The PDK used here is IHP SG13G2 with a modified .lib file: the timing, capacitance and power values were changed, while the .lef, .gds and wire RC files are unchanged. All results below are for the modified .lib, and differ from what the original PDK gives.

## src/rtl/cic_readout_sequencer.sv

```systemverilog
// cic_readout_sequencer
// Sequences the CIC decimation datapath and its readout:
//   - programmable decimation strobe (drives the CIC dec_clk input)
//   - capture of each CIC output word into a small FIFO, with priming discard
//   - MSB-byte-first serializer on an 8-bit valid/ready byte port
// Build option: define RDSEQ_CHKSUM_EN to append an XOR checksum byte (state CK)
// after the data bytes of every word; byte_last then qualifies the checksum byte.
module cic_readout_sequencer #(
    parameter int DATA_W  = 24,
    parameter int DEPTH   = 4,
    parameter int DIV_W   = 8,
    parameter int CAP_DLY = 1,
    parameter int PRIME_N = 2
) (
    input  logic                    clk,
    input  logic                    rst,
    input  logic                    enable,
    input  logic [DIV_W-1:0]        dec_ratio,
    output logic                    dec_strobe,
    input  logic [DATA_W-1:0]       sample_in,
    output logic [7:0]              byte_out,
    output logic                    byte_valid,
    input  logic                    byte_ready,
    output logic                    byte_first,
    output logic                    byte_last,
    output logic [$clog2(DEPTH):0]  fifo_level,
    output logic                    overflow,
    input  logic                    clr_ovf
);

    // ------------------------------------------------------------------
    // Local parameters
    // ------------------------------------------------------------------
    localparam int N_BYTES = DATA_W / 8;
`ifdef RDSEQ_CHKSUM_EN
    localparam int N_STATES = N_BYTES + 2;  // IDLE, B0..B(N-1), CK
`else
    localparam int N_STATES = N_BYTES + 1;  // IDLE, B0..B(N-1)
`endif
    localparam int ST_W    = (N_STATES > 2) ? $clog2(N_STATES) : 1;
    localparam int PTR_W   = $clog2(DEPTH);
    localparam int LVL_W   = PTR_W + 1;
    localparam int PRIME_W = $clog2(PRIME_N + 2);

    localparam logic [ST_W-1:0]  ST_IDLE   = ST_W'(0);
    localparam logic [ST_W-1:0]  ST_B0     = ST_W'(1);
    localparam logic [ST_W-1:0]  ST_LAST   = ST_W'(N_STATES - 1);
    localparam logic [DIV_W-1:0] RATIO_MIN = DIV_W'(7);

`ifdef RDSEQ_CHKSUM_EN
    // XOR of all data bytes of one word
    function automatic logic [7:0] word_xor(input logic [DATA_W-1:0] w);
        logic [7:0] acc;
        acc = 8'h00;
        for (int k = 0; k < N_BYTES; k++) begin
            acc = acc ^ w[8*k +: 8];
        end
        return acc;
    endfunction
`endif

    // ------------------------------------------------------------------
    // Signals
    // ------------------------------------------------------------------
    // divider
    logic [DIV_W-1:0]   cnt_q, cnt_d;
    logic [DIV_W-1:0]   ratio_q, ratio_d;
    logic [DIV_W-1:0]   ratio_clamp_s;
    logic               strobe_q, strobe_d;
    logic               en_prev_q, en_prev_d;
    logic               rise_s;
    // capture
    logic [CAP_DLY-1:0] cap_sr_q, cap_sr_d;
    logic [PRIME_W-1:0] prime_q, prime_d;
    logic               capture_s;
    logic               push_s;
    // fifo
    logic [DATA_W-1:0]  mem_q [DEPTH];
    logic [PTR_W-1:0]   wr_ptr_q, wr_ptr_d;
    logic [PTR_W-1:0]   rd_ptr_q, rd_ptr_d;
    logic [LVL_W-1:0]   level_q, level_d;
    logic               ovf_q, ovf_d;
    logic               full_s;
    logic               pop_s;
    logic               wr_en_s;
    logic               ovf_set_s;
    logic [DATA_W-1:0]  head_s;
    // serializer
    logic [ST_W-1:0]    state_q, state_d;
    logic               accept_s;
    logic [7:0]         data_byte_s;

    // ------------------------------------------------------------------
    // Divider: count 0..R while enabled, strobe on wrap, pick up a new R
    // at every wrap, while stopped and on the first enabled cycle.
    // ------------------------------------------------------------------
    always_comb begin
        cnt_d     = cnt_q;
        ratio_d   = ratio_q;
        strobe_d  = 1'b0;
        en_prev_d = enable;
        rise_s    = enable & ~en_prev_q;
        if (dec_ratio < RATIO_MIN) begin
            ratio_clamp_s = RATIO_MIN;
        end else begin
            ratio_clamp_s = dec_ratio;
        end
        if (!enable) begin
            cnt_d   = '0;
            ratio_d = ratio_clamp_s;
        end else if (rise_s) begin
            cnt_d   = DIV_W'(1);
            ratio_d = ratio_clamp_s;
        end else if (cnt_q == ratio_q) begin
            cnt_d    = '0;
            ratio_d  = ratio_clamp_s;
            strobe_d = 1'b1;
        end else begin
            cnt_d = cnt_q + DIV_W'(1);
        end
    end

    // ------------------------------------------------------------------
    // Capture: delay the strobe by the CIC output latency, discard the
    // first PRIME_N captures after reset or an enable rise.
    // ------------------------------------------------------------------
    always_comb begin
        cap_sr_d    = cap_sr_q;
        cap_sr_d[0] = strobe_q;
        for (int i = 1; i < CAP_DLY; i++) begin
            cap_sr_d[i] = cap_sr_q[i-1];
        end
        capture_s = cap_sr_q[CAP_DLY-1];
        push_s    = capture_s & (prime_q == '0);
        if (rise_s) begin
            prime_d = PRIME_W'(PRIME_N);
        end else if (capture_s && (prime_q != '0)) begin
            prime_d = prime_q - PRIME_W'(1);
        end else begin
            prime_d = prime_q;
        end
    end

    // ------------------------------------------------------------------
    // FIFO bookkeeping: push on capture, pop on the accepted last byte;
    // a push into a full FIFO only succeeds when a pop frees a slot.
    // ------------------------------------------------------------------
    always_comb begin
        full_s    = (level_q == LVL_W'(DEPTH));
        pop_s     = accept_s & byte_last;
        wr_en_s   = push_s & (~full_s | pop_s);
        ovf_set_s = push_s & full_s & ~pop_s;
        head_s    = mem_q[rd_ptr_q];
        if (wr_en_s) begin
            wr_ptr_d = wr_ptr_q + PTR_W'(1);
        end else begin
            wr_ptr_d = wr_ptr_q;
        end
        if (pop_s) begin
            rd_ptr_d = rd_ptr_q + PTR_W'(1);
        end else begin
            rd_ptr_d = rd_ptr_q;
        end
        level_d = level_q + LVL_W'(wr_en_s) - LVL_W'(pop_s);
        if (ovf_set_s) begin
            ovf_d = 1'b1;
        end else if (clr_ovf) begin
            ovf_d = 1'b0;
        end else begin
            ovf_d = ovf_q;
        end
    end

    // ------------------------------------------------------------------
    // Serializer next state: start on any held or arriving word, advance
    // only on a handshake, chain straight into the next word when one remains.
    // ------------------------------------------------------------------
    always_comb begin
        state_d = state_q;
        case (state_q)
            ST_IDLE: begin
                if ((level_q != '0) || push_s) begin
                    state_d = ST_B0;
                end else begin
                    state_d = ST_IDLE;
                end
            end
            ST_LAST: begin
                if (accept_s) begin
                    if ((level_q > LVL_W'(1)) || push_s) begin
                        state_d = ST_B0;
                    end else begin
                        state_d = ST_IDLE;
                    end
                end else begin
                    state_d = ST_LAST;
                end
            end
            default: begin
                if (state_q > ST_LAST) begin
                    state_d = ST_IDLE;
                end else if (accept_s) begin
                    state_d = state_q + ST_W'(1);
                end else begin
                    state_d = state_q;
                end
            end
        endcase
    end

    // ------------------------------------------------------------------
    // Serializer outputs: decode the current state into the byte port.
    // ------------------------------------------------------------------
    always_comb begin
        data_byte_s = 8'h00;
        for (int k = 0; k < N_BYTES; k++) begin
            data_byte_s = (state_q == ST_W'(k + 1)) ? head_s[DATA_W-1-8*k -: 8] : data_byte_s;
        end
        if ((state_q != ST_IDLE) && (state_q <= ST_LAST)) begin
            byte_valid = 1'b1;
            byte_first = (state_q == ST_B0);
            byte_last  = (state_q == ST_LAST);
`ifdef RDSEQ_CHKSUM_EN
            if (state_q == ST_LAST) begin
                byte_out = word_xor(head_s);
            end else begin
                byte_out = data_byte_s;
            end
`else
            byte_out = data_byte_s;
`endif
        end else begin
            byte_valid = 1'b0;
            byte_first = 1'b0;
            byte_last  = 1'b0;
            byte_out   = 8'h00;
        end
        accept_s = byte_valid & byte_ready;
    end

    // ------------------------------------------------------------------
    // Control registers with synchronous reset.
    // ------------------------------------------------------------------
    always_ff @(posedge clk) begin
        if (rst) begin
            cnt_q     <= '0;
            ratio_q   <= RATIO_MIN;
            strobe_q  <= 1'b0;
            en_prev_q <= 1'b0;
            cap_sr_q  <= '0;
            prime_q   <= PRIME_W'(PRIME_N);
            wr_ptr_q  <= '0;
            rd_ptr_q  <= '0;
            level_q   <= '0;
            ovf_q     <= 1'b0;
            state_q   <= ST_IDLE;
        end else begin
            cnt_q     <= cnt_d;
            ratio_q   <= ratio_d;
            strobe_q  <= strobe_d;
            en_prev_q <= en_prev_d;
            cap_sr_q  <= cap_sr_d;
            prime_q   <= prime_d;
            wr_ptr_q  <= wr_ptr_d;
            rd_ptr_q  <= rd_ptr_d;
            level_q   <= level_d;
            ovf_q     <= ovf_d;
            state_q   <= state_d;
        end
    end

    // FIFO storage; contents are don't-care while the level is zero.
    always_ff @(posedge clk) begin
        if (wr_en_s) begin
            mem_q[wr_ptr_q] <= sample_in;
        end
    end

    assign dec_strobe = strobe_q;
    assign fifo_level = level_q;
    assign overflow   = ovf_q;

endmodule

```

## config.mk

```make
export PLATFORM = ihp-sg13g2
export DESIGN_NAME = cic_readout_sequencer
export DESIGN_NICKNAME = d
export VERILOG_FILES = /design/src/rtl/cic_readout_sequencer.sv
export SDC_FILE = /design/constraint.sdc
export NUM_CORES = 1
export LEC_CHECK = 0
export BUFFER_PORTS_ARGS = -buffer_cell sg13g2_buf_2
export CORE_MARGIN = 22
export CORE_UTILIZATION = 55
export DETAILED_ROUTE_END_ITERATION = 7
export LIB_FILES = /design/modified/sg13g2_stdcell_typ_1p20V_25C.lib
export PLACE_DENSITY = 0.77
export SYNTH_ARGS = -nofsm -noshare
export SYNTH_HDL_FRONTEND = slang
export SYNTH_SLANG_ARGS = --single-unit
```

## constraint.sdc

```tcl
create_clock -name clk -period 1.67 [get_ports clk]
set_input_delay 0.0835 -clock clk [delete_from_list [all_inputs] [get_ports clk]]
set_output_delay 0.0835 -clock clk [all_outputs]
set_load 0.03 [all_outputs]
```

## ihp-sg13g2_excerpts/config.mk

```make
# Some lines of ihp-sg13g2/config.mk
# The design's config.mk overrides what is set with ?=.
export DONT_USE_CELLS += \
sg13g2_lgcp_1 \
sg13g2_sighold \
sg13g2_slgcp_1 \
sg13g2_dfrbp_2
export CORE_MARGIN ?= 17.5
export PLACE_DENSITY ?= 0.65
export MIN_ROUTING_LAYER    ?= Metal2
export MAX_ROUTING_LAYER    ?= Metal5
```

## ihp-sg13g2_excerpts/tech.lef

```lef
# Some lines of ihp-sg13g2/lef/sg13g2_tech.lef
LAYER Metal1
  TYPE ROUTING ;
  DIRECTION HORIZONTAL ;
  PITCH 0.42 ;
  WIDTH 0.16 ;
END Metal1
LAYER Metal2
  TYPE ROUTING ;
  DIRECTION VERTICAL ;
  PITCH 0.48 ;
  WIDTH 0.20 ;
END Metal2
LAYER Metal3
  TYPE ROUTING ;
  DIRECTION HORIZONTAL ;
  PITCH 0.42 ;
  WIDTH 0.20 ;
END Metal3
LAYER Metal4
  TYPE ROUTING ;
  DIRECTION VERTICAL ;
  PITCH 0.48 ;
  WIDTH 0.20 ;
END Metal4
LAYER Metal5
  TYPE ROUTING ;
  DIRECTION HORIZONTAL ;
  PITCH 0.42 ;
  WIDTH 0.20 ;
END Metal5
# Some lines of ihp-sg13g2/lef/sg13g2_stdcell.lef
SITE CoreSite
  CLASS CORE ;
  SIZE 0.48 BY 3.78 ;
END CoreSite
```

## ihp-sg13g2_excerpts/setRC.tcl

```tcl
# Some lines of ihp-sg13g2/setRC.tcl
# kohm/um and pF/um, for estimates until the routed wires are extracted.
set_layer_rc -layer Metal2 -resistance 2.53519E-03 -capacitance 1.69121E-04
set_layer_rc -layer Metal3 -resistance 1.54329E-03 -capacitance 1.82832E-04
set_layer_rc -layer Metal4 -resistance 6.31424E-04 -capacitance 1.66454E-04
set_layer_rc -layer Metal5 -resistance 6.84051E-04 -capacitance 8.57431E-05
set_wire_rc -signal -resistance 2.07259E-03 -capacitance 1.73072E-04
set_wire_rc -clock -resistance 2.48603E-03 -capacitance 1.44812E-04
```

## ihp-sg13g2_excerpts/modified/cells.lib

```liberty
/* modified .lib: these are not the original PDK's values */
/* Excerpt of the modified library that the flow read. It holds, for a selection of cell families,
   the type with the most total area after synthesis of run 1. Some cells of the worst setup path
   after synthesis of run 1 are included. Some of that path's arcs have their delay table, with only
   the index points near the path's slews and loads. Where several tables fit an arc's edges, the
   slowest sets its delay; tables that set no delay on this path are left out. The other tables are
   samples, cut to their first index points. Everything else is left out. */
/* /design/modified/sg13g2_stdcell_typ_1p20V_25C.lib (modified) */
library (sg13g2_stdcell_typ_1p20V_25C) {
  delay_model : table_lookup;
  capacitive_load_unit (1,pf);
  leakage_power_unit : "1pW";
  time_unit : "1ns";
  voltage_unit : "1V";
  nom_voltage : 1.2;
  power_lut_template (POWER_7x7ds1) {
    variable_1 : input_transition_time;
    variable_2 : total_output_net_capacitance;
  }
  lu_table_template (TIMING_DELAY_7x7ds1) {
    variable_1 : input_net_transition;
    variable_2 : total_output_net_capacitance;
  }
  power_lut_template (passive_POWER_7x1ds1) {
    variable_1 : input_transition_time;
  }
  cell (sg13g2_a21oi_1) {
    area : 9.072;
    cell_leakage_power : 178.584;
    pin (Y) {
      direction : "output";
      function : "!((A1*A2)+B1)";
      timing () {
        related_pin : "A1";
        timing_sense : negative_unate;
        timing_type : combinational;
        cell_rise (TIMING_DELAY_7x7ds1) {
          index_1 ("0.0186, 0.0966");
          index_2 ("0.001, 0.0234");
          values ( \
            "0.0384664, 0.146536", \
            "0.0595712, 0.173153" \
          );
        }
      }
    }
    pin (A1) {
      direction : "input";
      capacitance : 0.00295364;
    }
    pin (A2) {
      direction : "input";
      capacitance : 0.0029885;
    }
    pin (B1) {
      direction : "input";
      capacitance : 0.00282072;
    }
  }
  cell (sg13g2_and2_1) {
    area : 9.072;
    cell_leakage_power : 291.733;
    pin (X) {
      direction : "output";
      function : "(A*B)";
    }
    pin (A) {
      direction : "input";
      capacitance : 0.00358501;
    }
    pin (B) {
      direction : "input";
      capacitance : 0.00357593;
    }
  }
  cell (sg13g2_and2_2) {
    area : 10.8864;
    pin (X) {
      direction : "output";
      function : "(A*B)";
      timing () {
        related_pin : "A";
        timing_sense : positive_unate;
        timing_type : combinational;
        cell_rise (TIMING_DELAY_7x7ds1) {
          index_1 ("0.0186, 0.0966, 0.174");
          index_2 ("0.001, 0.0468");
          values ( \
            "0.0673062, 0.131124", \
            "0.0971224, 0.16163", \
            "0.118463, 0.184532" \
          );
        }
      }
    }
    pin (A) {
      direction : "input";
      capacitance : 0.00357948;
    }
    pin (B) {
      direction : "input";
      capacitance : 0.00360004;
    }
  }
  cell (sg13g2_buf_8) {
    area : 23.5872;
    cell_leakage_power : 852.009;
    pin (X) {
      direction : "output";
      function : "A";
      timing () {
        related_pin : "A";
        timing_sense : positive_unate;
        timing_type : combinational;
        cell_rise (TIMING_DELAY_7x7ds1) {
          index_1 ("0.0186, 0.0966");
          index_2 ("0.001, 0.1872");
          values ( \
            "0.0469311, 0.108117", \
            "0.0786899, 0.140864" \
          );
        }
        cell_fall (TIMING_DELAY_7x7ds1) {
          index_1 ("0.0186, 0.0966");
          index_2 ("0.001, 0.1872");
          values ( \
            "0.0529543, 0.108011", \
            "0.0841663, 0.140239" \
          );
        }
      }
    }
    pin (A) {
      direction : "input";
      capacitance : 0.0108785;
    }
  }
  cell (sg13g2_dfrbpq_1) {
    area : 48.9888;
    cell_leakage_power : 735.143;
    pin (Q) {
      direction : "output";
      function : "IQ";
      timing () {
        related_pin : "CLK";
        timing_sense : non_unate;
        timing_type : rising_edge;
        cell_rise (TIMING_DELAY_7x7ds1) {
          index_1 ("0.0186, 0.0966");
          index_2 ("0.001, 0.0234");
          values ( \
            "0.140681, 0.1994", \
            "0.174495, 0.233732" \
          );
        }
      }
    }
    pin (CLK) {
      direction : "input";
      capacitance : 0.00301895;
      internal_power () {
        rise_power (passive_POWER_7x1ds1) {
          index_1 ("0.0186, 0.0966");
          values ( \
            "0.0102735, 0.00991427" \
          );
        }
      }
    }
    pin (D) {
      direction : "input";
      capacitance : 0.00154739;
    }
    pin (RESET_B) {
      direction : "input";
      capacitance : 0.00554446;
    }
    ff (IQ,IQN) {
      clear : "RESET_B'";
      clocked_on : "CLK";
      next_state : "D";
    }
  }
  cell (sg13g2_inv_1) {
    area : 5.4432;
    cell_leakage_power : 144.277;
    pin (Y) {
      direction : "output";
      function : "!(A)";
      timing () {
        related_pin : "A";
        timing_sense : negative_unate;
        timing_type : combinational;
        cell_rise (TIMING_DELAY_7x7ds1) {
          index_1 ("0.0186, 0.0966, 0.174");
          index_2 ("0.001, 0.0234");
          values ( \
            "0.0164518, 0.0679175", \
            "0.0318667, 0.101903", \
            "0.0395674, 0.128824" \
          );
        }
      }
    }
    pin (A) {
      direction : "input";
      capacitance : 0.00421515;
    }
  }
  cell (sg13g2_mux2_1) {
    area : 18.144;
    cell_leakage_power : 371.972;
    pin (X) {
      direction : "output";
      function : "(!S*A0)+(S*A1)";
      timing () {
        related_pin : "S";
        timing_sense : negative_unate;
        timing_type : combinational;
        when : "(A0 * !A1)";
        cell_rise (TIMING_DELAY_7x7ds1) {
          index_1 ("0.0186, 0.0966");
          index_2 ("0.001, 0.0234");
          values ( \
            "0.0797378, 0.127515", \
            "0.102715, 0.150564" \
          );
        }
      }
      internal_power () {
        related_pin : "S";
        rise_power (POWER_7x7ds1) {
          index_1 ("0.0186, 0.0966");
          index_2 ("0.001, 0.0234, 0.039");
          values ( \
            "0.00771525, 0.00803876, 0.00806214", \
            "0.00763762, 0.00794472, 0.00799436" \
          );
        }
      }
    }
    pin (A0) {
      direction : "input";
      capacitance : 0.00294738;
    }
    pin (A1) {
      direction : "input";
      capacitance : 0.00305769;
    }
    pin (S) {
      direction : "input";
      capacitance : 0.00535333;
    }
  }
  cell (sg13g2_nand2b_1) {
    area : 9.072;
    cell_leakage_power : 168.49;
    pin (Y) {
      direction : "output";
      function : "!(!A_N*B)";
    }
    pin (A_N) {
      direction : "input";
      capacitance : 0.00304936;
    }
    pin (B) {
      direction : "input";
      capacitance : 0.0041145;
    }
  }
  cell (sg13g2_nand3_1) {
    area : 9.072;
    pin (Y) {
      direction : "output";
      function : "!(A*B*C)";
      timing () {
        related_pin : "B";
        timing_sense : negative_unate;
        timing_type : combinational;
        cell_fall (TIMING_DELAY_7x7ds1) {
          index_1 ("0.0186, 0.0966, 0.174");
          index_2 ("0.001, 0.0234");
          values ( \
            "0.0437181, 0.154687", \
            "0.0650267, 0.182913", \
            "0.0790783, 0.208781" \
          );
        }
      }
    }
    pin (A) {
      direction : "input";
      capacitance : 0.00391649;
    }
    pin (B) {
      direction : "input";
      capacitance : 0.00409291;
    }
    pin (C) {
      direction : "input";
      capacitance : 0.00405167;
    }
  }
  cell (sg13g2_nor2_1) {
    area : 7.2576;
    cell_leakage_power : 150.921;
    pin (Y) {
      direction : "output";
      function : "!(A+B)";
      timing () {
        related_pin : "A";
        timing_sense : negative_unate;
        timing_type : combinational;
        cell_rise (TIMING_DELAY_7x7ds1) {
          index_1 ("0.0186, 0.0966, 0.174");
          index_2 ("0.001, 0.0234");
          values ( \
            "0.0343973, 0.141792", \
            "0.0538007, 0.167313", \
            "0.0643438, 0.189581" \
          );
        }
      }
    }
    pin (A) {
      direction : "input";
      capacitance : 0.00325353;
    }
    pin (B) {
      direction : "input";
      capacitance : 0.00312339;
    }
  }
  cell (sg13g2_or2_1) {
    area : 9.072;
    cell_leakage_power : 296.429;
    pin (X) {
      direction : "output";
      function : "(A+B)";
      timing () {
        related_pin : "A";
        timing_sense : positive_unate;
        timing_type : combinational;
        cell_rise (TIMING_DELAY_7x7ds1) {
          index_1 ("0.0186, 0.0966");
          index_2 ("0.001, 0.0234, 0.039");
          values ( \
            "0.0479117, 0.10399, 0.140908", \
            "0.0795008, 0.136024, 0.172987" \
          );
        }
      }
    }
    pin (A) {
      direction : "input";
      capacitance : 0.00348094;
    }
    pin (B) {
      direction : "input";
      capacitance : 0.00323894;
    }
  }
  cell (sg13g2_tiehi) {
    area : 7.2576;
    cell_leakage_power : 128.326;
    pin (L_HI) {
      direction : "output";
      function : "1";
    }
  }
  cell (sg13g2_xor2_1) {
    area : 14.5152;
    cell_leakage_power : 266.136;
    pin (X) {
      direction : "output";
      function : "(A^B)";
      timing () {
        related_pin : "A";
        timing_sense : non_unate;
        timing_type : combinational;
        cell_rise (TIMING_DELAY_7x7ds1) {
          index_1 ("0.0186, 0.0966");
          index_2 ("0.001, 0.0234");
          values ( \
            "0.0452192, 0.146814", \
            "0.0672515, 0.172301" \
          );
        }
      }
      internal_power () {
        related_pin : "B";
        rise_power (POWER_7x7ds1) {
          index_1 ("0.0186, 0.0966, 0.174");
          index_2 ("0.001, 0.0234, 0.039");
          values ( \
            "0.00883164, 0.00831126, 0.00804222", \
            "0.00796554, 0.00789654, 0.00772272", \
            "0.00777209, 0.00779842, 0.00767085" \
          );
        }
      }
    }
    pin (A) {
      direction : "input";
      capacitance : 0.00787102;
    }
    pin (B) {
      direction : "input";
      capacitance : 0.00703579;
    }
  }
}
```

Results with the modified .lib:
== The excerpt's cells in the synthesized netlist of run 1 ==
Cells by type
  dfrbpq_1: count 129, area of all instances 6319.6 um^2
  mux2_1: count 105, area of all instances 1905.1 um^2
  xor2_1: count 16, area of all instances 232.2 um^2
  buf_8: count 9, area of all instances 212.3 um^2
  nor2_1: count 23, area of all instances 166.9 um^2
  a21oi_1: count 15, area of all instances 136.1 um^2
  nand2b_1: count 13, area of all instances 117.9 um^2
  inv_1: count 15, area of all instances 81.6 um^2
  nand3_1: count 7, area of all instances 63.5 um^2
  and2_1: count 3, area of all instances 27.2 um^2
  or2_1: count 3, area of all instances 27.2 um^2
  and2_2: count 1, area of all instances 10.9 um^2
  tiehi: count 1, area of all instances 7.3 um^2
  other types (18): count 94, area of all instances 1746.9 um^2
  all cells: count 434, area of all instances 11054.8 um^2

== Cell delays on the worst setup path before layout of run 1 ==
No wires, ideal clock.
Launch
  path kind: register to register
  clock arrival at the launching flip-flop: 0.0000 ns
Arc by arc
  dfrbpq_1: timing arc CLK->Q, edges rise->rise, input transition 0.0000 ns, fanout 1, load 0.0111 pF, arc delay 0.1589 ns, arrival at the output 0.1589 ns
  buf_8: timing arc A->X, edges rise->rise, input transition 0.0502 ns, fanout 7, load 0.0267 pF, arc delay 0.0683 ns, arrival at the output 0.2272 ns
  nand3_1: timing arc B->Y, edges rise->fall, input transition 0.0236 ns, fanout 1, load 0.0045 pF, arc delay 0.0625 ns, arrival at the output 0.2897 ns
  buf_4: timing arc A->X, edges fall->fall, input transition 0.0509 ns, fanout 6, load 0.0232 pF, arc delay 0.0785 ns, arrival at the output 0.3682 ns
  nand3_1: timing arc B->Y, edges fall->rise, input transition 0.0281 ns, fanout 4, load 0.0149 pF, arc delay 0.0603 ns, arrival at the output 0.4285 ns
  and2_2: timing arc A->X, edges rise->rise, input transition 0.0765 ns, fanout 4, load 0.0184 pF, arc delay 0.1139 ns, arrival at the output 0.5424 ns
  nand3_1: timing arc C->Y, edges rise->fall, input transition 0.0463 ns, fanout 1, load 0.0107 pF, arc delay 0.1031 ns, arrival at the output 0.6455 ns
  buf_8: timing arc A->X, edges fall->fall, input transition 0.0964 ns, fanout 6, load 0.0638 pF, arc delay 0.1030 ns, arrival at the output 0.7485 ns
  buf_16: timing arc A->X, edges fall->fall, input transition 0.0346 ns, fanout 10, load 0.0530 pF, arc delay 0.0672 ns, arrival at the output 0.8158 ns
  mux2_1: timing arc S->X, edges fall->rise, input transition 0.0221 ns, fanout 1, load 0.0015 pF, arc delay 0.0819 ns, arrival at the output 0.8977 ns
End of the path
  arrival time: 0.8977 ns
  data required time: 1.5663 ns
  path slack: 0.6686 ns

Results with the modified .lib:
==> impl_metrics.csv, run 1 <==
group,metric,value,unit
route,drcViolationCount,0,
synth,yosys-top-cells-area,"dfrbpq_1, mux2_1, mux4_1",
clock_network,cts_buffers,49,
placement,port_buffers,52,
clock_network,clock-root-buffer,"buf_8",
clock_network,clock_latency,0.33,ns
sta,period_needed,1.43,ns
worst_setup_path,path_common_cell,"buf_2",
sta,fmax,0.699,GHz
global_routing,grt_pass1_vias,4359,
worst_setup_path,r2r-start,"state_q[1]",
route,viasPerCell,5.61,
outcome,outcome,"complete, but fails checks",
global_routing,grt_pass1_wl,29.8,mm
global_routing,grt_max_degree,17,
floorplanning,coreArea,19800,sq um
floorplanning,row_count,37,
route,wl_per_cell,26.8,microns
synth,synth-xor-area-share,0.0276,
synth,synth.largest_area_cell,"dfrbpq_1",
floorplanning,io_pins,53,
worst_setup_path,cp_data_arrival_time,1.35,ns
route,via_count,3930,
global_routing,grt_antenna_before_repair,0,
synth,netlist_area,11100,sq um
worst_setup_path,startpoint_type,"flop",
synth,synth_cells,434,
synth,synth-compound-area-share,0.0261,
placement,routabilityCongestion,0.493,
finish,drive_gt1_frac,0.154,
worst_setup_path,slowest_delay,0.21,ns
synth,synth_most_common_cell,"dfrbpq_1",
synth,ys_seq_area_frac,0.572,
placement,post-dp-hpwl,13.3,mm
worst_setup_path,cp.required,1.59,ns
worst_setup_path,rr_worst_depth,6,
finish,final.fill_count,774,
synth,synthMuxAreaShare,0.255,
sta,worst_pin_slew,0.365,ns
synth,synthFlopType,"dfrbpq_1",
worst_setup_path,r2r_slack,0.31,ns
synth,ys_top_cells_by_count,"dfrbpq_1, mux2_1, mux4_1",
min_path,hold_path_depth,3,
floorplanning,start_util,0.558,
synth,synth_simple_gate_area_frac,0.0632,
route,first_iter_violations,194,
power,p_per_area,630,nW/um^2
power,ir_worst_vdd,0.00619,V
finish,multi_input_area,4110,sq um
worst_setup_path,crit_type,"reg -> out",
min_path,hold-path-endpoint,"cap_sr_q",
floorplanning,die_width,186,microns
sta,slew_headroom,0.854,
power,leakage,889,nW
worst_setup_path,cp_slowest_cell,"buf_2",
finish,antennaDiodeCount,0,
floorplanning,taps,0,
synth,yosysTopAreaCellShare,0.572,
sta,fin_skew,0.00683,ns
sta,fin_ws,0.239,ns
clock_network,clk_pin_slew,0.02,ns
worst_setup_path,endpoint_kind,"output port",
worst_setup_path,crit_chain,"buf_2 > buf_2 > mux4_1 > a22oi_1 > inv_1 > buf_2",
route,ant_nets,0,
finish,final_cells,701,
clock_network,htreeDepth,5,
sta,finalSetupTns,0,ns
finish,area_growth,28.9,%
finish,final_cell_area,14300,sq um
synth,synth_comb_area_leader,"multiplexers",
placement,placed_cells,615,
clock_network,cts_tree,"done",
job,cap_violations,0,
sta,maxSlewViolCount,0,
sta,setup_viol,0,
synth,ys_seq_elements,129,
clock_network,clock_path_buffers,3,
sta,rsz0062_at_grt,"false",
floorplanning,die_h,186,microns
route,drt-pass1-iter-count,4,
placement,placed_area,12200,sq um
sta,hold_viol_final,0,
synth,yosysUniqueCellTypes,31,
finish,num-nets-final,739,
synth,ys_warn_count,1,
route,routed_wirelength,18.8,mm
clock_network,post-cts-setup-buffer-count,0,
min_path,min-delay-start,"rst",
worst_setup_path,crit_fanout,7,
finish,final-seq-area,6320,sq um
outcome,violations,"fanout limit",
synth,avgSynthCellArea,25.5,sq um
placement,pre_cts_slack,0.351,ns
global_routing,grt-ovfl-total,0,
min_path,hold_path.class,"in -> reg",
clock_network,clkSinkCount,129,
global_routing,grt_util_all_layers,0.0774,
sta,fin_crit_sh,0.857,
floorplanning,dieArea,34500,sq um
sta,fanout_violations,1,
worst_setup_path,r2r-end,"mem_q[0][12]",
how the worst max path moves through the flow:
stage                     slack [ns]           end
after floorplan                 0.67  mem_q[3][10]
after global placement          0.35  mem_q[0][12]
after detailed placement        0.35  mem_q[0][12]
after CTS                       0.19   byte_out[3]
after global routing            0.14   byte_out[5]
final                           0.24   byte_out[5]
layer usage:
| layer | wire (microns) | share of wire | global-route usage |
|---|---|---|---|
| Metal5 | 0 | 0 | 0 |
| Metal2 | 10600 | 0.56 | 0.203 |
| Metal4 | 361 | 0.019 | 0 |
| Metal3 | 7840 | 0.42 | 0.117 |
cell type report:
class | instances | share of cell area
Sequential cell | 129 | 0.443
Timing Repair Buffer | 119 | 0.0905
Multi-Input combinational cell | 259 | 0.288
Inverter | 15 | 0.00573
Clock buffer | 50 | 0.106
Tie cell | 129 | 0.0657
layout by cell type (no fill, tap or decap), types with 23 or more instances in the layout:
master / count
dfrbpq_1: 129
tiehi: 129
mux2_1: 105
buf_2: 56
dlygate4sd3_1: 36
buf_8: 33
buf_1: 28
mux4_1: 24
nor2_1: 23
kinds of logic after synthesis:
| kind of cell | after synthesis |
|---|---|
| xor gates and xnor gates | 21 |
| buffers and inverters | 45 |
| other | 1 |
| and+or+nand+nor | 81 |
| muxes | 129 |
| DFF | 129 |
| AOI/OAI and AO/OA | 28 |
through the flow:
| stage | total power, mW | hold WS (ns) | util |
|---|---|---|---|
| after floorplan | 4.01 | 0.156 | - |
| after global placement | 4.07 | 0.219 | 0.614 |
| after detailed placement | 4.08 | 0.226 | 0.614 |
| after CTS | 9.01 | 0.174 | 0.720 |
| after global routing | 9.18 | 0.193 | 0.720 |
| final | 8.98 | 0.193 | 0.720 |
critical path, delay by kind of cell (launching register included):
family | cells | cell delay [ns]
buffers and inverters | 4 | 0.52
muxes | 1 | 0.21
DFF | 1 | 0.19
AOI/OAI and AO/OA | 1 | 0.09
registers in the layout (all words and copies together) (netlist names), 2 cells and up, named ones only:
signal / count
mem_q: 96
cnt_q: 8
ratio_q: 8
fifo_level: 3
prime_q: 2
rd_ptr_q: 2
state_q: 2
wr_ptr_q: 2
report_power, final:
group / total, mW / internal [mW] / switching [mW]
registers: 3.92 / 3.91 / 0.0110
logic: 0.203 / 0.107 / 0.0960
clock network: 4.86 / 3.56 / 1.30
total: 8.98 / 7.58 / 1.40
what timing repair did:
action                    in CTS  in global routing
hold buffers                  36                  0
resized for setup              0                  0
hold endpoints to repair     114                  0
(Power assumes the default switching activity.)
==> run 2, diff against run 1 <==
--- a/config.mk
+++ b/config.mk
@@ -6,6 +6,7 @@
 export NUM_CORES = 1
 export LEC_CHECK = 0
 export BUFFER_PORTS_ARGS = -buffer_cell sg13g2_buf_2
+export CORE_ASPECT_RATIO = 0.5
 export CORE_MARGIN = 22
 export CORE_UTILIZATION = 55
 export DETAILED_ROUTE_END_ITERATION = 7
Results with the modified .lib:
==> impl_metrics.csv, run 2 (same netlist as run 1, synthesis figures left out) <==
group,metric,value,unit
floorplanning,die_width,245,microns
power,pwr-share-seq,0.437,
power,swShare,0.154,
floorplanning,die_h,144,microns
placement,port_buffers,52,
placement,post-dp-hpwl,12.8,mm
min_path,hold_path_depth,3,
worst_setup_path,r2r_slack,0.35,ns
sta,rsz0062_at_grt,"false",
finish,area_growth,29.4,%
floorplanning,coreArea,19700,sq um
finish,largest_reg_flops,96,
route,viasPerCell,5.41,
job,cap_violations,0,
route,wl_metal3,7.95,mm
sta,hold_slack,0.190,ns
global_routing,grt_pass1_wl,28.8,mm
power,power_frac_clock,0.540,
clock_network,htreeDepth,5,
finish,antennaDiodeCount,0,
power,combPwrFrac,0.023,
sta,maxSlewViolCount,0,
sta,finalSetupTns,0,ns
finish,drive_gt1_frac,0.158,
power,intPower,7.58,mW
clock_network,cts_buffers,49,
floorplanning,row_count,26,
clock_network,clock_path_buffers,3,
sta,period_needed,1.52,ns
worst_setup_path,cp_data_arrival_time,1.43,ns
route,via_count,3829,
floorplanning,io_pins,53,
route,ant_nets,0,
worst_setup_path,rr_worst_depth,7,
finish,final_cell_mix,"dfrbpq_1, tiehi, mux2_1, buf_2, dlygate4sd3_1",
outcome,violations,"fanout limit",
floorplanning,taps,0,
route,wl_per_cell,25.8,microns
power,ir_worst_vdd,0.0302,V
clock_network,post-cts-setup-buffer-count,0,
placement,routabilityCongestion,0.484,
sta,worst_pin_slew,0.419,ns
sta,fin_skew,0.00762,ns
global_routing,grt_util_all_layers,0.0708,
power,p_per_area,626,nW/um^2
finish,final.fill_count,784,
clock_network,clock_latency,0.33,ns
power,leakage,852,nW
sta,fanout_violations,1,
route,metal2Wirelength,10.1,mm
global_routing,grt_antenna_before_repair,0,
route,routed_wirelength,18.3,mm
global_routing,grt-ovfl-total,0,
sta,setup_viol,0,
finish,final-seq-area,6320,sq um
route,wl_metal4,236,microns
worst_setup_path,cp.required,1.59,ns
clock_network,clock-root-buffer,"buf_8",
worst_setup_path,path_common_cell,"buf_2",
worst_setup_path,endpoint_kind,"output port",
finish,num-nets-final,746,
clock_network,cts_tree,"done",
route,drcViolationCount,0,
finish,biggestRegsByFlops,"mem_q: 96 flops, cnt_q: 8 flops, ratio_q: 8 flops",
floorplanning,dieArea,35300,sq um
finish,final_cells,708,
min_path,hold_path.class,"in -> reg",
sta,fmax,0.659,GHz
floorplanning,start_util,0.562,
global_routing,grt_pass1_vias,4305,
finish,top_register,"mem_q",
clock_network,ctsResizeCount,0,
sta,fin_crit_sh,0.909,
worst_setup_path,crit_type,"reg -> out",
worst_setup_path,startpoint_type,"flop",
placement,placed_cells,622,
worst_setup_path,cp_slowest_cell,"dfrbpq_1",
route,first_iter_violations,152,
clock_network,clkSinkCount,129,
global_routing,grt_max_degree,17,
outcome,outcome,"complete, but fails checks",
sta,hold_viol_final,0,
finish,multi_input_area,4110,sq um
worst_setup_path,slowest_delay,0.37,ns
worst_setup_path,crit_chain,"buf_2 > mux4_1 > mux2_1 > a22oi_1 > inv_1 > buf_2",
power,power.switching,1.38,mW
worst_setup_path,crit_fanout,8,
sta,slew_headroom,0.833,
clock_network,clk_pin_slew,0.02,ns
route,drt-pass1-iter-count,4,
run 2: cell type report:
cell class	count	area share
flip-flops and latches	129	0.442
tie cells	129	0.0654
repair buffers	126	0.0942
inverters	15	0.00571
clock buffers	50	0.106
multi-input cells	259	0.287
run 2: critical path: cells and delay by family (launching register included):
family / cells / cell delay [ns]
compound gates: 1 / 0.08
buf+inv: 3 / 0.37
flops: 1 / 0.37
mux: 2 / 0.27
run 2: layer usage:
layer   vias to the layer above  global-route usage  share of wire
Metal1                     2100                   -              -
Metal2                     1701               0.172           0.55
Metal3                       28               0.115           0.44
Metal4                        0             0.00183          0.013
Metal5                        -                   0              0
run 2: worst paths after layout:
path / endpoint / startpoint
worst max register to register: mem_q[2][5] / state_q[0]
worst max-delay path: byte_out[2] / flop
worst min register to register: cap_sr_q / dec_strobe
worst min-delay path: cap_sr_q / rst
run 2: power by group through the flow:
stage / Combinational, mW / Sequential [mW] / Clock [mW]
finish: 0.204 / 3.92 / 4.84
global route: 0.222 / 3.92 / 5.02
CTS: 0.196 / 3.92 / 4.88
detailed placement: 0.131 / 3.94 / 0
global placement: 0.129 / 3.94 / 0
floorplan: 0.0722 / 3.94 / 0
run 2: what timing repair did:
action                                  4_1_cts  5_1_grt
endpoints found under the setup margin        0        0
endpoints found under the hold margin       114        0
hold buffers                                 36        0
run 2: stage by stage:
step	power, mW	cell area (sq um)	setup slack (ns)	utilization
floorplan	4.01	12000	0.669	-
global placement	4.07	12200	0.442	0.621
detailed placement	4.08	12200	0.389	0.621
CTS	8.99	14300	0.129	0.727
global route	9.16	14300	0.0726	0.727
finish	8.96	14300	0.152	0.727
==> run 3, diff against run 2 <==
--- a/config.mk
+++ b/config.mk
@@ -8,10 +8,9 @@
 export BUFFER_PORTS_ARGS = -buffer_cell sg13g2_buf_2
 export CORE_ASPECT_RATIO = 0.5
 export CORE_MARGIN = 22
-export CORE_UTILIZATION = 55
+export CORE_UTILIZATION = 40
 export DETAILED_ROUTE_END_ITERATION = 7
 export LIB_FILES = /design/modified/sg13g2_stdcell_typ_1p20V_25C.lib
-export PLACE_DENSITY = 0.77
 export SYNTH_ARGS = -nofsm -noshare
 export SYNTH_HDL_FRONTEND = slang
 export SYNTH_SLANG_ARGS = --single-unit
Results with the modified .lib:
==> impl_metrics.csv, run 3 (same netlist as run 1, synthesis figures left out) <==
group,metric,value,unit
finish,largest_reg_flops,96,
placement,placed_cells,615,
min_path,hold_path.class,"in -> reg",
global_routing,grt_util_all_layers,0.0560,
sta,period_needed,1.47,ns
global_routing,grt_pass1_vias,4265,
finish,biggestRegsByFlops,"mem_q: 96 flops, cnt_q: 8 flops, ratio_q: 8 flops",
sta,hold_slack,0.197,ns
worst_setup_path,r2r-end,"mem_q[0][15]",
sta,fin_skew,0.0136,ns
outcome,outcome,"complete, but fails checks",
placement,placed_area,12200,sq um
sta,rsz0062_at_grt,"false",
floorplanning,taps,0,
sta,fin_ws,0.200,ns
floorplanning,die_width,279,microns
route,drcViolationCount,0,
placement,pre_cts_slack,0.325,ns
clock_network,cts_buffers,49,
clock_network,htreeDepth,5,
route,via_count,3799,
sta,fmax,0.680,GHz
route,wl_metal4,61,microns
worst_setup_path,cp_data_arrival_time,1.39,ns
placement,post-dp-hpwl,13.2,mm
finish,final_cells,701,
sta,finalSetupTns,0,ns
worst_setup_path,cp.required,1.59,ns
finish,final_cell_mix,"dfrbpq_1, tiehi, mux2_1, buf_2, dlygate4sd3_1",
sta,slew_headroom,0.817,
global_routing,grt_antenna_before_repair,0,
floorplanning,dieArea,45100,sq um
clock_network,ctsResizeCount,0,
clock_network,clkSinkCount,129,
placement,port_buffers,52,
clock_network,clock_latency,0.33,ns
sta,maxSlewViolCount,0,
sta,setup_viol,0,
clock_network,post-cts-setup-buffer-count,0,
sta,worst_pin_slew,0.458,ns
floorplanning,io_pins,53,
route,wl_per_cell,26.0,microns
floorplanning,row_count,30,
sta,fanout_violations,1,
finish,num-nets-final,739,
worst_setup_path,crit_fanout,7,
global_routing,grt_pass1_wl,29.2,mm
global_routing,grt_max_degree,17,
clock_network,clock-root-buffer,"buf_8",
worst_setup_path,critPathCapture,"byte_out[3]",
worst_setup_path,r2r_slack,0.31,ns
route,ant_nets,0,
min_path,hold_path_depth,3,
worst_setup_path,crit_type,"reg -> out",
route,wl_metal3,7.88,mm
worst_setup_path,startpoint_type,"flop",
clock_network,hold_buffers,36,
clock_network,clock_path_buffers,3,
power,ir_worst_vdd,0.00699,V
clock_network,cts_tree,"done",
worst_setup_path,r2r-start,"prime_q[0]",
placement,routabilityCongestion,0.484,
finish,antennaDiodeCount,0,
route,viasPerCell,5.42,
floorplanning,coreArea,26600,sq um
power,leakage,1780,nW
clock_network,clk_pin_slew,0.02,ns
sta,hold_viol_final,0,
worst_setup_path,endpoint_kind,"output port",
job,cap_violations,0,
finish,final.fill_count,1403,
route,routed_wirelength,18.2,mm
finish,drive_gt1_frac,0.155,
global_routing,grt-ovfl-total,0,
floorplanning,die_h,162,microns
route,drt-pass1-iter-count,4,
power,p_per_area,629,nW/um^2
route,metal2Wirelength,10.3,mm
sta,fin_crit_sh,0.880,
worst_setup_path,rr_worst_depth,6,
route,first_iter_violations,198,
finish,final_cell_area,14300,sq um
finish,area_growth,29.2,%
floorplanning,start_util,0.415,
finish,top_register,"mem_q",
outcome,violations,"fanout limit",
-- run 3: cell count changes in the layout (fill, tap and decap cells not counted), sizes merged --
cell / before / now
buf: 140 / 133
-- run 3: where the power goes --
| part | total [mW] | internal, mW | switching, mW |
|---|---|---|---|
| clock network | 4.85 | 3.56 | 1.29 |
| logic | 0.201 | 0.107 | 0.0934 |
| registers | 3.92 | 3.91 | 0.00991 |
| total | 8.97 | 7.58 | 1.40 |
-- run 3: how the worst min path moves through the flow --
stage | start | endpoint | slack (ns)
after floorplan | enable | prime_q[0] | 0.16
after global placement | rst | cap_sr_q | 0.22
after detailed placement | rst | cap_sr_q | 0.23
after CTS | rst | cap_sr_q | 0.19
after global routing | rst | cap_sr_q | 0.19
final | rst | cap_sr_q | 0.20
-- run 3: through the flow --
step | utilization | power (mW)
after floorplan | - | 4.01
after global placement | 0.458 | 4.08
after detailed placement | 0.458 | 4.08
after CTS | 0.536 | 9.01
after global routing | 0.536 | 9.19
final | 0.536 | 8.97
-- run 3: final cells by class --
class / count / area, sq um / area share
Clock buffer: 50 / 1510 / 0.106
Inverter: 15 / 81.6 / 0.00572
Multi-Input combinational cell: 259 / 4110 / 0.288
Sequential cell: 129 / 6320 / 0.443
Tie cell: 129 / 936 / 0.0656
Timing Repair Buffer: 119 / 1320 / 0.0922
-- run 3: worst max-delay path, stage by stage, from the launching register on --
cell and delay, ns:
dfrbpq_1 0.35, buf_2 0.19, mux4_1 0.18, mux2_1 0.11, a22oi_1 0.10, inv_1 0.04, buf_2 0.09
-- run 3: layer usage --
metal	vias to the layer above	track usage	share of wire
Metal2	1709	0.140	0.56
Metal3	16	0.0892	0.43
Metal4	0	0	0.0033
Metal5	-	0	0
Metal1	2074	-	-
